===== src/rtl/branch_predictor_unit.sv =====
// Dynamic branch predictor: tagged BTB plus saturating direction counters, indexed
// bimodally (PC) or gshare (PC ^ history). Self-clearing tables and a mispredict counter.
module branch_predictor_unit #(
  parameter int ENTRIES = 32,
  parameter int PC_W    = 32,
  parameter int TAG_W   = 8,
  parameter int CNT_W   = 2,
  parameter int GHR_W   = 8,
  parameter int MODE    = 0,
  parameter int MISS_W  = 16
) (
  input  logic              clk,
  input  logic              rst_n,
  input  logic              flush,
  output logic              ready,
  input  logic [PC_W-1:0]   pred_pc,
  output logic              pred_taken,
  output logic              pred_hit,
  output logic [PC_W-1:0]   pred_target,
  output logic [GHR_W-1:0]  pred_ghr,
  input  logic              upd_valid,
  input  logic [PC_W-1:0]   upd_pc,
  input  logic [GHR_W-1:0]  upd_ghr,
  input  logic              upd_taken,
  input  logic [PC_W-1:0]   upd_target,
  input  logic              upd_mispredict,
  output logic [MISS_W-1:0] miss_count
);

  localparam int IDX_W = $clog2(ENTRIES);
  localparam logic [CNT_W-1:0] CNT_MAX     = '1;
  localparam logic [CNT_W-1:0] CNT_WEAK_NT = CNT_W'(1) << (CNT_W - 2);

  typedef enum logic {S_INIT, S_RUN} state_t;

  state_t             state_reg, state_next;
  logic [IDX_W-1:0]   init_idx_reg, init_idx_next;
  logic               init_we;
  logic [GHR_W-1:0]   ghr_reg;
  logic [MISS_W-1:0]  miss_reg;

  logic               btb_valid  [ENTRIES];
  logic [TAG_W-1:0]   btb_tag    [ENTRIES];
  logic [PC_W-1:0]    btb_target [ENTRIES];
  logic [CNT_W-1:0]   cnt        [ENTRIES];

  logic [IDX_W-1:0]   pred_bidx, pred_cidx, upd_bidx, upd_cidx;
  logic [TAG_W-1:0]   pred_tag, upd_tag;
  logic [CNT_W-1:0]   upd_cnt_cur, upd_cnt_next;
  logic               do_upd;
  logic               unused_bits;

  assign ready      = (state_reg == S_RUN);
  assign pred_ghr   = ghr_reg;
  assign miss_count = miss_reg;
  assign do_upd     = upd_valid & ready;

  // Prediction path: purely combinational reads of the current table contents.
  assign pred_bidx   = pred_pc[IDX_W+1:2];
  assign pred_tag    = pred_pc[IDX_W+TAG_W+1:IDX_W+2];
  assign pred_cidx   = (MODE == 1) ? (pred_bidx ^ ghr_reg[IDX_W-1:0]) : pred_bidx;
  assign pred_hit    = ready & btb_valid[pred_bidx] & (btb_tag[pred_bidx] == pred_tag);
  assign pred_taken  = pred_hit & cnt[pred_cidx][CNT_W-1];
  assign pred_target = btb_target[pred_bidx];

  // Updates index with the history seen at prediction time, not the live register.
  assign upd_bidx    = upd_pc[IDX_W+1:2];
  assign upd_tag     = upd_pc[IDX_W+TAG_W+1:IDX_W+2];
  assign upd_cidx    = (MODE == 1) ? (upd_bidx ^ upd_ghr[IDX_W-1:0]) : upd_bidx;
  assign upd_cnt_cur = cnt[upd_cidx];

  always_comb begin
    upd_cnt_next = upd_cnt_cur;
    if (upd_taken) begin
      if (upd_cnt_cur != CNT_MAX) upd_cnt_next = upd_cnt_cur + 1'b1;
    end else if (upd_cnt_cur != '0) begin
      upd_cnt_next = upd_cnt_cur - 1'b1;
    end
  end

  always_comb begin
    state_next    = state_reg;
    init_idx_next = init_idx_reg;
    init_we       = 1'b0;
    case (state_reg)
      S_INIT: begin
        init_we = 1'b1;
        if (flush) begin
          init_idx_next = '0;
        end else if (init_idx_reg == IDX_W'(ENTRIES - 1)) begin
          state_next    = S_RUN;
          init_idx_next = '0;
        end else begin
          init_idx_next = init_idx_reg + 1'b1;
        end
      end
      S_RUN: begin
        if (flush) begin
          state_next    = S_INIT;
          init_idx_next = '0;
        end
      end
      default: state_next = S_INIT;
    endcase
  end

  always_ff @(posedge clk or negedge rst_n) begin
    if (!rst_n) begin
      state_reg    <= S_INIT;
      init_idx_reg <= '0;
      ghr_reg      <= '0;
      miss_reg     <= '0;
    end else begin
      state_reg    <= state_next;
      init_idx_reg <= init_idx_next;
      if (do_upd) begin
        ghr_reg <= {ghr_reg[GHR_W-2:0], upd_taken};
        if (upd_mispredict && (miss_reg != '1)) miss_reg <= miss_reg + 1'b1;
      end
    end
  end

  // Table storage carries no reset; the init sequencer clears it instead.
  always_ff @(posedge clk) begin
    if (init_we) begin
      btb_valid[init_idx_reg] <= 1'b0;
      cnt[init_idx_reg]       <= CNT_WEAK_NT;
    end else if (do_upd) begin
      cnt[upd_cidx] <= upd_cnt_next;
      if (upd_taken) begin
        btb_valid[upd_bidx]  <= 1'b1;
        btb_tag[upd_bidx]    <= upd_tag;
        btb_target[upd_bidx] <= upd_target;
      end
    end
  end

  assign unused_bits = ^{pred_pc, upd_pc, upd_ghr};

endmodule


===== config.mk =====
export PLATFORM = asap7
export DESIGN_NAME = branch_predictor_unit
export DESIGN_NICKNAME = d
export VERILOG_FILES = /design/src/rtl/branch_predictor_unit.sv
export SDC_FILE = /design/constraint.sdc
export NUM_CORES = 1
export LEC_CHECK = 0
export BUFFER_PORTS_ARGS = -buffer_cell BUFx4_ASAP7_75t_R
export CORE_ASPECT_RATIO = 1.4
export CORE_MARGIN = 1
export CORE_UTILIZATION = 61
export CORNER = BC
export CTS_BUF_LIST = BUFx4_ASAP7_75t_R
export DETAILED_ROUTE_END_ITERATION = 6
export GPL_ROUTABILITY_DRIVEN = 0
export HOLD_SLACK_MARGIN = 2.0
export PLACE_DENSITY = 0.83
export SYNTH_ARGS = -nofsm -noshare
export SYNTH_HDL_FRONTEND = slang
export SYNTH_SLANG_ARGS = --single-unit

===== constraint.sdc =====
# times in ps, capacitances in fF
create_clock -name clk -period 357 [get_ports clk]
set_input_delay 71.4 -clock clk [delete_from_list [all_inputs] [get_ports clk]]
set_output_delay 71.4 -clock clk [all_outputs]
set_load 1 [all_outputs]

==> Yosys cells after proc, flatten, opt, wreduce, memory -nomap -nowiden <==
Memories as Yosys holds them, arrays and structs flattened.
Index checks and enable logic that the tools add are counted.
{ "totals": {"regBits": 30, "latchBits": 0, "ram_bits": 1376, "romBits": 0, "out_inout_bits": 59, "elab_cells": 52, "mem_count": 4} }
{ "mem_list": {"columns": ["memory", "depth", "width", "read_ports", "rd_ports_with_merged_regs", "write_ports", "line_no", "text"], "rows": [
  ["btb_target", 32, 32, 1, 0, 1, "44", "logic [PC_W-1:0] btb_target [ENTRIES];"],
  ["btb_tag", 32, 8, 1, 0, 1, "43", "logic [TAG_W-1:0] btb_tag [ENTRIES];"],
  ["cnt", 32, 2, 2, 0, 1, "45", "logic [CNT_W-1:0] cnt [ENTRIES];"],
  ["btb_valid", 32, 1, 1, 0, 1, "42", "logic btb_valid [ENTRIES];"]
]} }
{ "classes": {"n_addsub": 4, "n_mul": 0, "div": 0, "n_lt_le_gt_ge": 0, "eq_ne": 5, "shift": 0, "mux": 25, "n_bitwise": 5, "reduce_logical": 5} }
{ "op_table": {"columns": ["op", "count"], "rows": [
  ["2-to-1 mux 5 bit", 5],
  ["adder 16 x 1 -> 16 bit (second input constant)", 1],
  ["inequality test 16 bit (second input constant)", 1],
  ["2-to-1 mux 1 bit", 14],
  ["one-hot mux 5 bit (2 select lines)", 1],
  ["== test 8 bit", 1],
  ["2-to-1 mux 2 bit", 4],
  ["adder 5 x 1 -> 5 bit (second input constant)", 1],
  ["== test 5 bit (second input constant)", 1],
  ["AND 1 bit", 4],
  ["inequality test 2 bit (second input constant)", 2],
  ["adder 2 x 1 -> 2 bit (second input constant)", 1],
  ["one-hot mux 1 bit (2 select lines)", 1],
  ["AND reduction 2 bit", 1],
  ["nonzero test 2 bit", 1],
  ["OR reduction 2 bit", 1],
  ["subtractor 2 x 1 -> 2 bit (second input constant)", 1],
  ["logical AND 1 bit", 1],
  ["NOT 1 bit", 1],
  ["OR reduction 1 bit", 1]
]} }

==> Logic depth before layout (Yosys ltp) <==
Gate-level depths: netlist (run 1).
{ "logic_depth": {"ltp_word": 6, "mapped_depth": 12, "mapped_depth_nobuf": 8} }

==> Worst setup path before layout (run 1) <==
No wires, ideal clock.
{ "synth_path": {"kind": "input to output", "startpoint": "in pred_pc[2]", "endpoint": "out pred_target[19]", "t_arrival_ps": 277.6, "slack_ps": 8.0, "cell_stages": 12, "n_path_buf": 6, "cell_sequence": "BUFx3 -> INVx1 -> BUFx3 -> BUFx3 -> BUFx2 -> BUFx2 -> BUFx3 -> OA211x2 -> OAI21x1 -> OAI21x1 -> AO21x1 -> OA21x2"} }
{ "synth_via": {"elab_chain_len": 1} }
{ "synth_rtl": {"columns": ["element", "line_no", "text"], "rows": [
  ["from (decl)", "16", "input logic [PC_W-1:0] pred_pc,"],
  ["memory read (32 x 32 bit)", null, null],
  ["to (decl)", "19", "output logic [PC_W-1:0] pred_target,"]
]} }
Every way passes these cells.

==> Worst setup path after layout (run 1) <==
{ "layout_path": {"startpoint": "mem btb_tag[7][6]", "endpoint": "out pred_taken"} }
{ "layout_via": {"elab_chain_len": 4} }
{ "layout_rtl": {"columns": ["element", "line_no", "text"], "rows": [
  ["from (decl)", "43", null],
  ["memory read (32 x 8 bit)", null, null],
  ["== test 8 bit", "62", "assign pred_hit = ready & btb_valid[pred_bidx] & (btb_tag[pred_bidx] == pred_tag);"],
  ["AND 1 bit", "62", null],
  ["AND 1 bit", "63", "assign pred_taken = pred_hit & cnt[pred_cidx][CNT_W-1];"],
  ["to (decl)", "17", "output logic pred_taken,"]
]} }
Every way passes these cells.

==> metrics.cfg, run 1 <==
[sta]
finalCritPeriodShare_pct=115
worst_slack_ps=-54.8
finalHoldViolCount=0
holdWs_ps=12.0
finClkSkew_ps=8.57
finalSetupViolations=22
fin_crit_ps=412
clock.fmax_ghz=2.43
tightest_slew_ps=171
max_slew_margin_pct=46.5
drv_slew=0
rsz0062_at_grt=yes

[final_layout]
fillers=7445
reg.largest.list=btb_target (1024), btb_tag (256), cnt (64)
nNetsFinal=8118
top_register=btb_target
num_antenna_cells=0
seq_area_um2=413
fin_area_um2=1050
syn_to_final_growth_pct=8.76
final_layout_size_suffix_gt1_share_pct=25.3
largest_reg_flops=1024
multiInputGateArea_um2=469

[clock_tree]
cts_tree=built
clkSlewWorstSetupHoldPaths_ps=14
cts_num_sinks=1406
clock_path_buffers=3
clk_latency_ps=102
h-tree-depth=4
numCtsBuffers=219
cts-root-buf=BUFx4

[place]
portBuffers=122
placed_area_um2=979
dpl_worst_slack_ps=-37.4
hpwl_um=14500

[power]
p_seq_share_pct=51.2
comb_power_share_pct=10.9
irDropWorstVdd_mv=3.87
cell_internal_pwr_mw=9.01
p_leak_nw=701
p_clk_share_pct=37.9
switching_share_pct=24.2
p_sw_mw=2.87
powerDensity_nw_per_um2=11300
p_total_mw=11.9

[yosys]
yosysWarnings=1
synthesis.area_um2=964
synthFlopType=DFFHQNx1
synth.top_cells.by_area=DFFHQNx1 (42%), AO21x1 (14%), NOR2x1 (12%), OA211x2 (7.5%), NAND2x1 (6.3%)
synth_top_cell_by_area=DFFHQNx1
avgSynthCellArea_um2=0.123
synth-async-reset-ratio_pct=2.13
netlist.area_leader.share_pct=41.6
synth_cell_type_count=41
synth_most_common_cell=AO21x1
synth-seq-area-share_pct=42.8
synth_cells=7810
ys_ff_latch=1406
synthTopCellsByCount=AO21x1 (1,499), DFFHQNx1 (1,376), NOR2x1 (1,290)

[die]
num_rows=173
dieArea_um2=1750
die_w_um=35.6
ios=169
die_h_um=49.0
initial_utilization_pct=61.5
core_area_um2=1570

[critical_path]
worstRegToRegCells=7
cp-end-kind=primary output
r2r-start=ready$_DFF_PN0_
startpoint=btb_tag[7][6]$_DFFE_PP_
critPathLaunchType=flop
arrival_ps=340
path_class=reg2out
cp_max_fo=2
required_ps=286

[global_route]
grt_pass1_vias=62368
grt_overflow=0
grt_max_degree=55
grt_first_pass_wirelength_um=34100
grt.total_usage_pct=15.3

[detailed_routing]
drc=0
drt_iter0_markers=1687
wl_um=23200
wl_per_cell_um=2.69
vias_per_cell=8.07
m4_length_um=3650
drt.antenna.violating_nets=0
drt-m2-wl_um=7260
wl_m3_um=11700
vias=69522
drt_pre_antenna_iters=4

[job]
cap_violations=0

[worst_hold_path]
holdPathStages=2
hold_start=upd_target[9]
hold_class=in2reg

[outcome]
status=finished, violations left
violations=negative setup slack

==> critical path, cell delays in order (launching register included) <==
cell and delay [ps]:
DFFHQNx1 42, NAND2x1 8, OA211x2 25, OR3x1 22, AO33x2 28, AO221x1 25
XNOR2x2 21, AND4x1 26, AND4x1 26, BUFx4f 14
==> cell usage in the layout, fill, tap and decap left out, drive strengths merged, types with 11 or more instances in the layout <==
| cell | n |
|---|---|
| DFFASRHQN | 30 |
| AND2 | 121 |
| AND4 | 11 |
| AOI21 | 26 |
| OR2 | 58 |
| OR3 | 265 |
| OAI21 | 60 |
| INV | 692 |
| OA211 | 617 |
| DFFHQN | 1376 |
| OA21 | 169 |
| NAND2 | 690 |
| TIEHI | 30 |
| NOR2 | 1291 |
| BUF | 1015 |
| AND3 | 140 |
| XNOR2 | 16 |
| AO21 | 1499 |
| OR4 | 28 |
==> cells by family after synthesis <==
kind of cell               Yosys count  share of synthesized area [%]
and+or+nand+nor                   2610                           23.8
other                                1                        0.00454
AOI/OAI and AO/OA                 2404                           24.4
adders and majority gates            2                         0.0272
buffers and inverters             1369                           8.63
DFF                               1406                           42.8
xor gates and xnor gates            18                          0.299
==> routing by layer <==
layer / track usage, % / vias to the layer above / part of all wire [%]
M2: 34.5 / 37536 / 31
M6: 0 / 2 / 0
M4: 3.90 / 500 / 16
M1: - / 26175 / -
M3: 32.9 / 5307 / 51
M5: 2.96 / 2 / 2.4
M7: 0.0722 / - / 0.047
==> power groups by stage <==
stage	registers, mW	clock network, mW	logic [mW]
after global placement	6.29	0	1.14
after CTS	6.08	4.48	1.24
after global routing	6.08	4.69	1.34
after floorplan	6.28	0	0.942
after detailed placement	6.29	0	1.15
final	6.08	4.50	1.30
==> per-stage QoR <==
step	util (%)	TNS (ps)	instances
after global routing	66.9	-321	8610
after floorplan	-	0	7839
after global placement	62.5	-690	8033
after CTS	66.3	-133	8554
final	66.9	-170	8610
after detailed placement	62.5	-704	8033
==> timing repair <==
action                                  4_1_cts  5_1_grt
hold buffers                                 43        2
endpoints found under the setup margin       33       34
endpoints found under the hold margin       635        4
cloned                                       37       23
gates resized for setup                     150      126
setup buffers                                51       36
pin swaps                                    44       74
==> path summary, 6_finish.rpt <==
kind,endpoint,slack (ps)
max,pred_taken,-55
min,btb_target[25][9]$_DFFE_PP_,12
max reg2reg,btb_target[11][5]$_DFFE_PP_,31
min reg2reg,cnt[11][0]$_DFFE_PP_,38
max in group asynchronous,miss_count[3]$_DFFE_PN0P_,298
min in group asynchronous,pred_ghr[6]$_DFFE_PN0P_,17
==> layout make-up <==
class	instances	share of cell area, %
multi-input combinational	5034	44.7
sequential	1406	39.4
timing repair buffer	669	8.25
clock buffer	346	3.37
inverter	648	2.73
tap	433	1.20
clock inverter	44	0.259
tie	30	0.125
(Power assumes the default switching activity.)
==> inputs of run 2 (changes only) <==
--- a/config.mk
+++ b/config.mk
@@ -14,6 +14,7 @@
 export DETAILED_ROUTE_END_ITERATION = 6
 export GPL_ROUTABILITY_DRIVEN = 0
 export HOLD_SLACK_MARGIN = 2.0
+export MAX_ROUTING_LAYER = M5
 export PLACE_DENSITY = 0.83
 export SYNTH_ARGS = -nofsm -noshare
 export SYNTH_HDL_FRONTEND = slang
==> run 2 against run 1 <==
The flow still finishes with violations (negative setup slack); sequential share of layout area is 0.16 points lower; final cell count is 0.24% higher; register-to-register slack worse by 14 ps; global-route usage is 4.6 points higher; design area is 0.41% higher; clock power hardly changed; critical path type unchanged; largest cell class unchanged.
==> metrics.cfg, run 2 (same netlist as run 1, synthesis figures left out) <==
[detailed_routing]
wl_um=23200  ; +0.13%
drt.antenna.violating_nets=0  ; unchanged
drt_pre_antenna_iters=7  ; +3
vias_per_cell=8.06  ; -0.13%
drc=0  ; unchanged
vias=69601  ; +0.11%
drt_iter0_markers=1888  ; +12%
wl_per_cell_um=2.69  ; -0.11%

[final_layout]
seq_area_um2=413  ; unchanged
num_antenna_cells=0  ; unchanged
final_core_util_pct=67.2  ; +0.27 points
reg.largest.list=btb_target (1024), btb_tag (256), cnt (64)
fillers=7380  ; -0.87%
largest_reg_flops=1024  ; unchanged
final_common_cell=AO21x1
final_layout_size_suffix_gt1_share_pct=25.5  ; +0.17 points
nNetsFinal=8145  ; +0.33%
syn_to_final_growth_pct=9.20
top_register=btb_target
final_cell_mix=AO21x1 (1,496), DFFHQNx1 (1,376), NOR2x1 (1,290)
multiInputGateArea_um2=469  ; about the same

[die]
num_rows=173  ; unchanged
die_h_um=49.0  ; unchanged
die_w_um=35.6  ; unchanged
initial_utilization_pct=61.5  ; unchanged
dieArea_um2=1750  ; unchanged
core_area_um2=1570  ; unchanged
ios=169  ; unchanged

[clock_tree]
numCtsBuffers=219  ; unchanged
cts_num_sinks=1406  ; unchanged
clk_latency_ps=102  ; about the same
cts-root-buf=BUFx4
clkSlewWorstSetupHoldPaths_ps=15  ; about the same
clock_path_buffers=3  ; unchanged
h-tree-depth=4  ; unchanged
cts_tree=built

[power]
irDropWorstVdd_mv=4.57  ; +18%
powerDensity_nw_per_um2=11300  ; -0.29%
p_leak_nw=704  ; +0.49%
p_total_mw=11.9  ; +0.12%

[global_route]
grt.total_usage_pct=19.9  ; +4.6 points
grt_max_degree=69  ; +25%
grt_overflow=0  ; unchanged
grt_pass1_vias=61989  ; -0.61%
grt_first_pass_wirelength_um=34200  ; +0.32%

[critical_path]
slowest_stage=DFFHQNx1
cp_top_family=compound AO/OA/AOI/OAI gates
critPathLaunchType=flop
critPathMaxStageDelay_ps=42  ; about the same
cp_max_fo=2  ; unchanged
cpMostUsedCell=AND4x1
path_class=reg2out
cp_cell_sequence=NAND2x1 > OA211x2 > OR3x1 > AO33x2 > AO221x1 > XNOR2x2 > AND4x1 > AND4x1 > BUFx4f
arrival_ps=340  ; about the same
path_buf_inv=1  ; unchanged
required_ps=286  ; about the same
cp-end-kind=primary output

[sta]
drv_slew=0  ; unchanged
rsz0062_at_grt=yes
clock.fmax_ghz=2.43  ; about the same
worst_slack_ps=-54.8  ; -0.00220 ps
max_slew_margin_pct=49.6  ; +3.1 points
tns_ps=-445  ; -275 ps
finalSetupViolations=32  ; +45%
fin_crit_ps=412  ; +0.00220 ps
finalCritPeriodShare_pct=115  ; about the same
finalHoldViolCount=0  ; unchanged
tightest_slew_ps=161  ; -9.96 ps
holdWs_ps=12.2  ; +0.140 ps
finClkSkew_ps=8.40  ; -0.174 ps

[worst_hold_path]
hold_class=in2reg

[job]
cap_violations=0  ; unchanged

[place]
portBuffers=122  ; unchanged
dpl_worst_slack_ps=-33.1  ; +4.25 ps
hpwl_um=14300  ; -1.0%

[outcome]
status=finished, violations left
violations=negative setup slack

-- run 2: stage by stage --
step	cells	area [µm²]
5_1_grt	8631	1050
6_report	8631	1050
3_3_place_gp	8042	978
2_1_floorplan	7839	965
3_5_place_dp	8042	978
4_1_cts	8573	1040
-- run 2: path summary, 6_finish.rpt --
check / cells past startpoint / to / slack [ps] / startpoint
hold reg to reg: 1 / btb_valid[31]$_DFFE_PP_ / 38 / btb_valid[31]$_DFFE_PP_
min in group asynchronous: 4 / pred_ghr[6]$_DFFE_PN0P_ / 19 / rst_n
setup reg to reg: 7 / btb_target[18][5]$_DFFE_PP_ / 17 / ready$_DFF_PN0_
hold / removal: 2 / btb_target[4][11]$_DFFE_PP_ / 12 / upd_target[11]
setup / recovery: 9 / pred_taken / -55 / btb_tag[14][6]$_DFFE_PP_
max in group asynchronous: 4 / miss_count[2]$_DFFE_PN0P_ / 293 / rst_n
-- run 2: repair_timing --
item,4_1_cts,5_1_grt
cloned,51,20
setup buffers,55,46
endpoints found under the hold margin,498,0
hold buffers,43,0
endpoints found under the setup margin,33,34
pin swaps,55,112
resized for setup,223,145
-- run 2: final cells by class --
class | count | area share (%)
well taps | 433 | 1.20
multi-input cells | 5034 | 44.5
tie cells | 30 | 0.125
flip-flops and latches | 1406 | 39.2
repair inverters | 1 | 0.00831
inverters | 648 | 2.72
clock inverters | 41 | 0.249
repair buffers | 695 | 8.68
clock buffers | 343 | 3.33
-- run 2: report_power, final --
| part | switching [mW] | internal [mW] |
|---|---|---|
| sequential | 0.0690 | 6.01 |
| clock | 2.18 | 2.30 |
| combinational | 0.634 | 0.695 |
-- run 2: layer usage --
layer | track usage, % | routed length, µm | up-vias
M1 | - | - | 26223
M4 | 2.82 | 3480 | 448
M6 | - | 0 | 0
M5 | 2.33 | 435 | 0
M2 | 35.6 | 7490 | 37745
M7 | - | 0 | -
M3 | 33.2 | 11800 | 5185
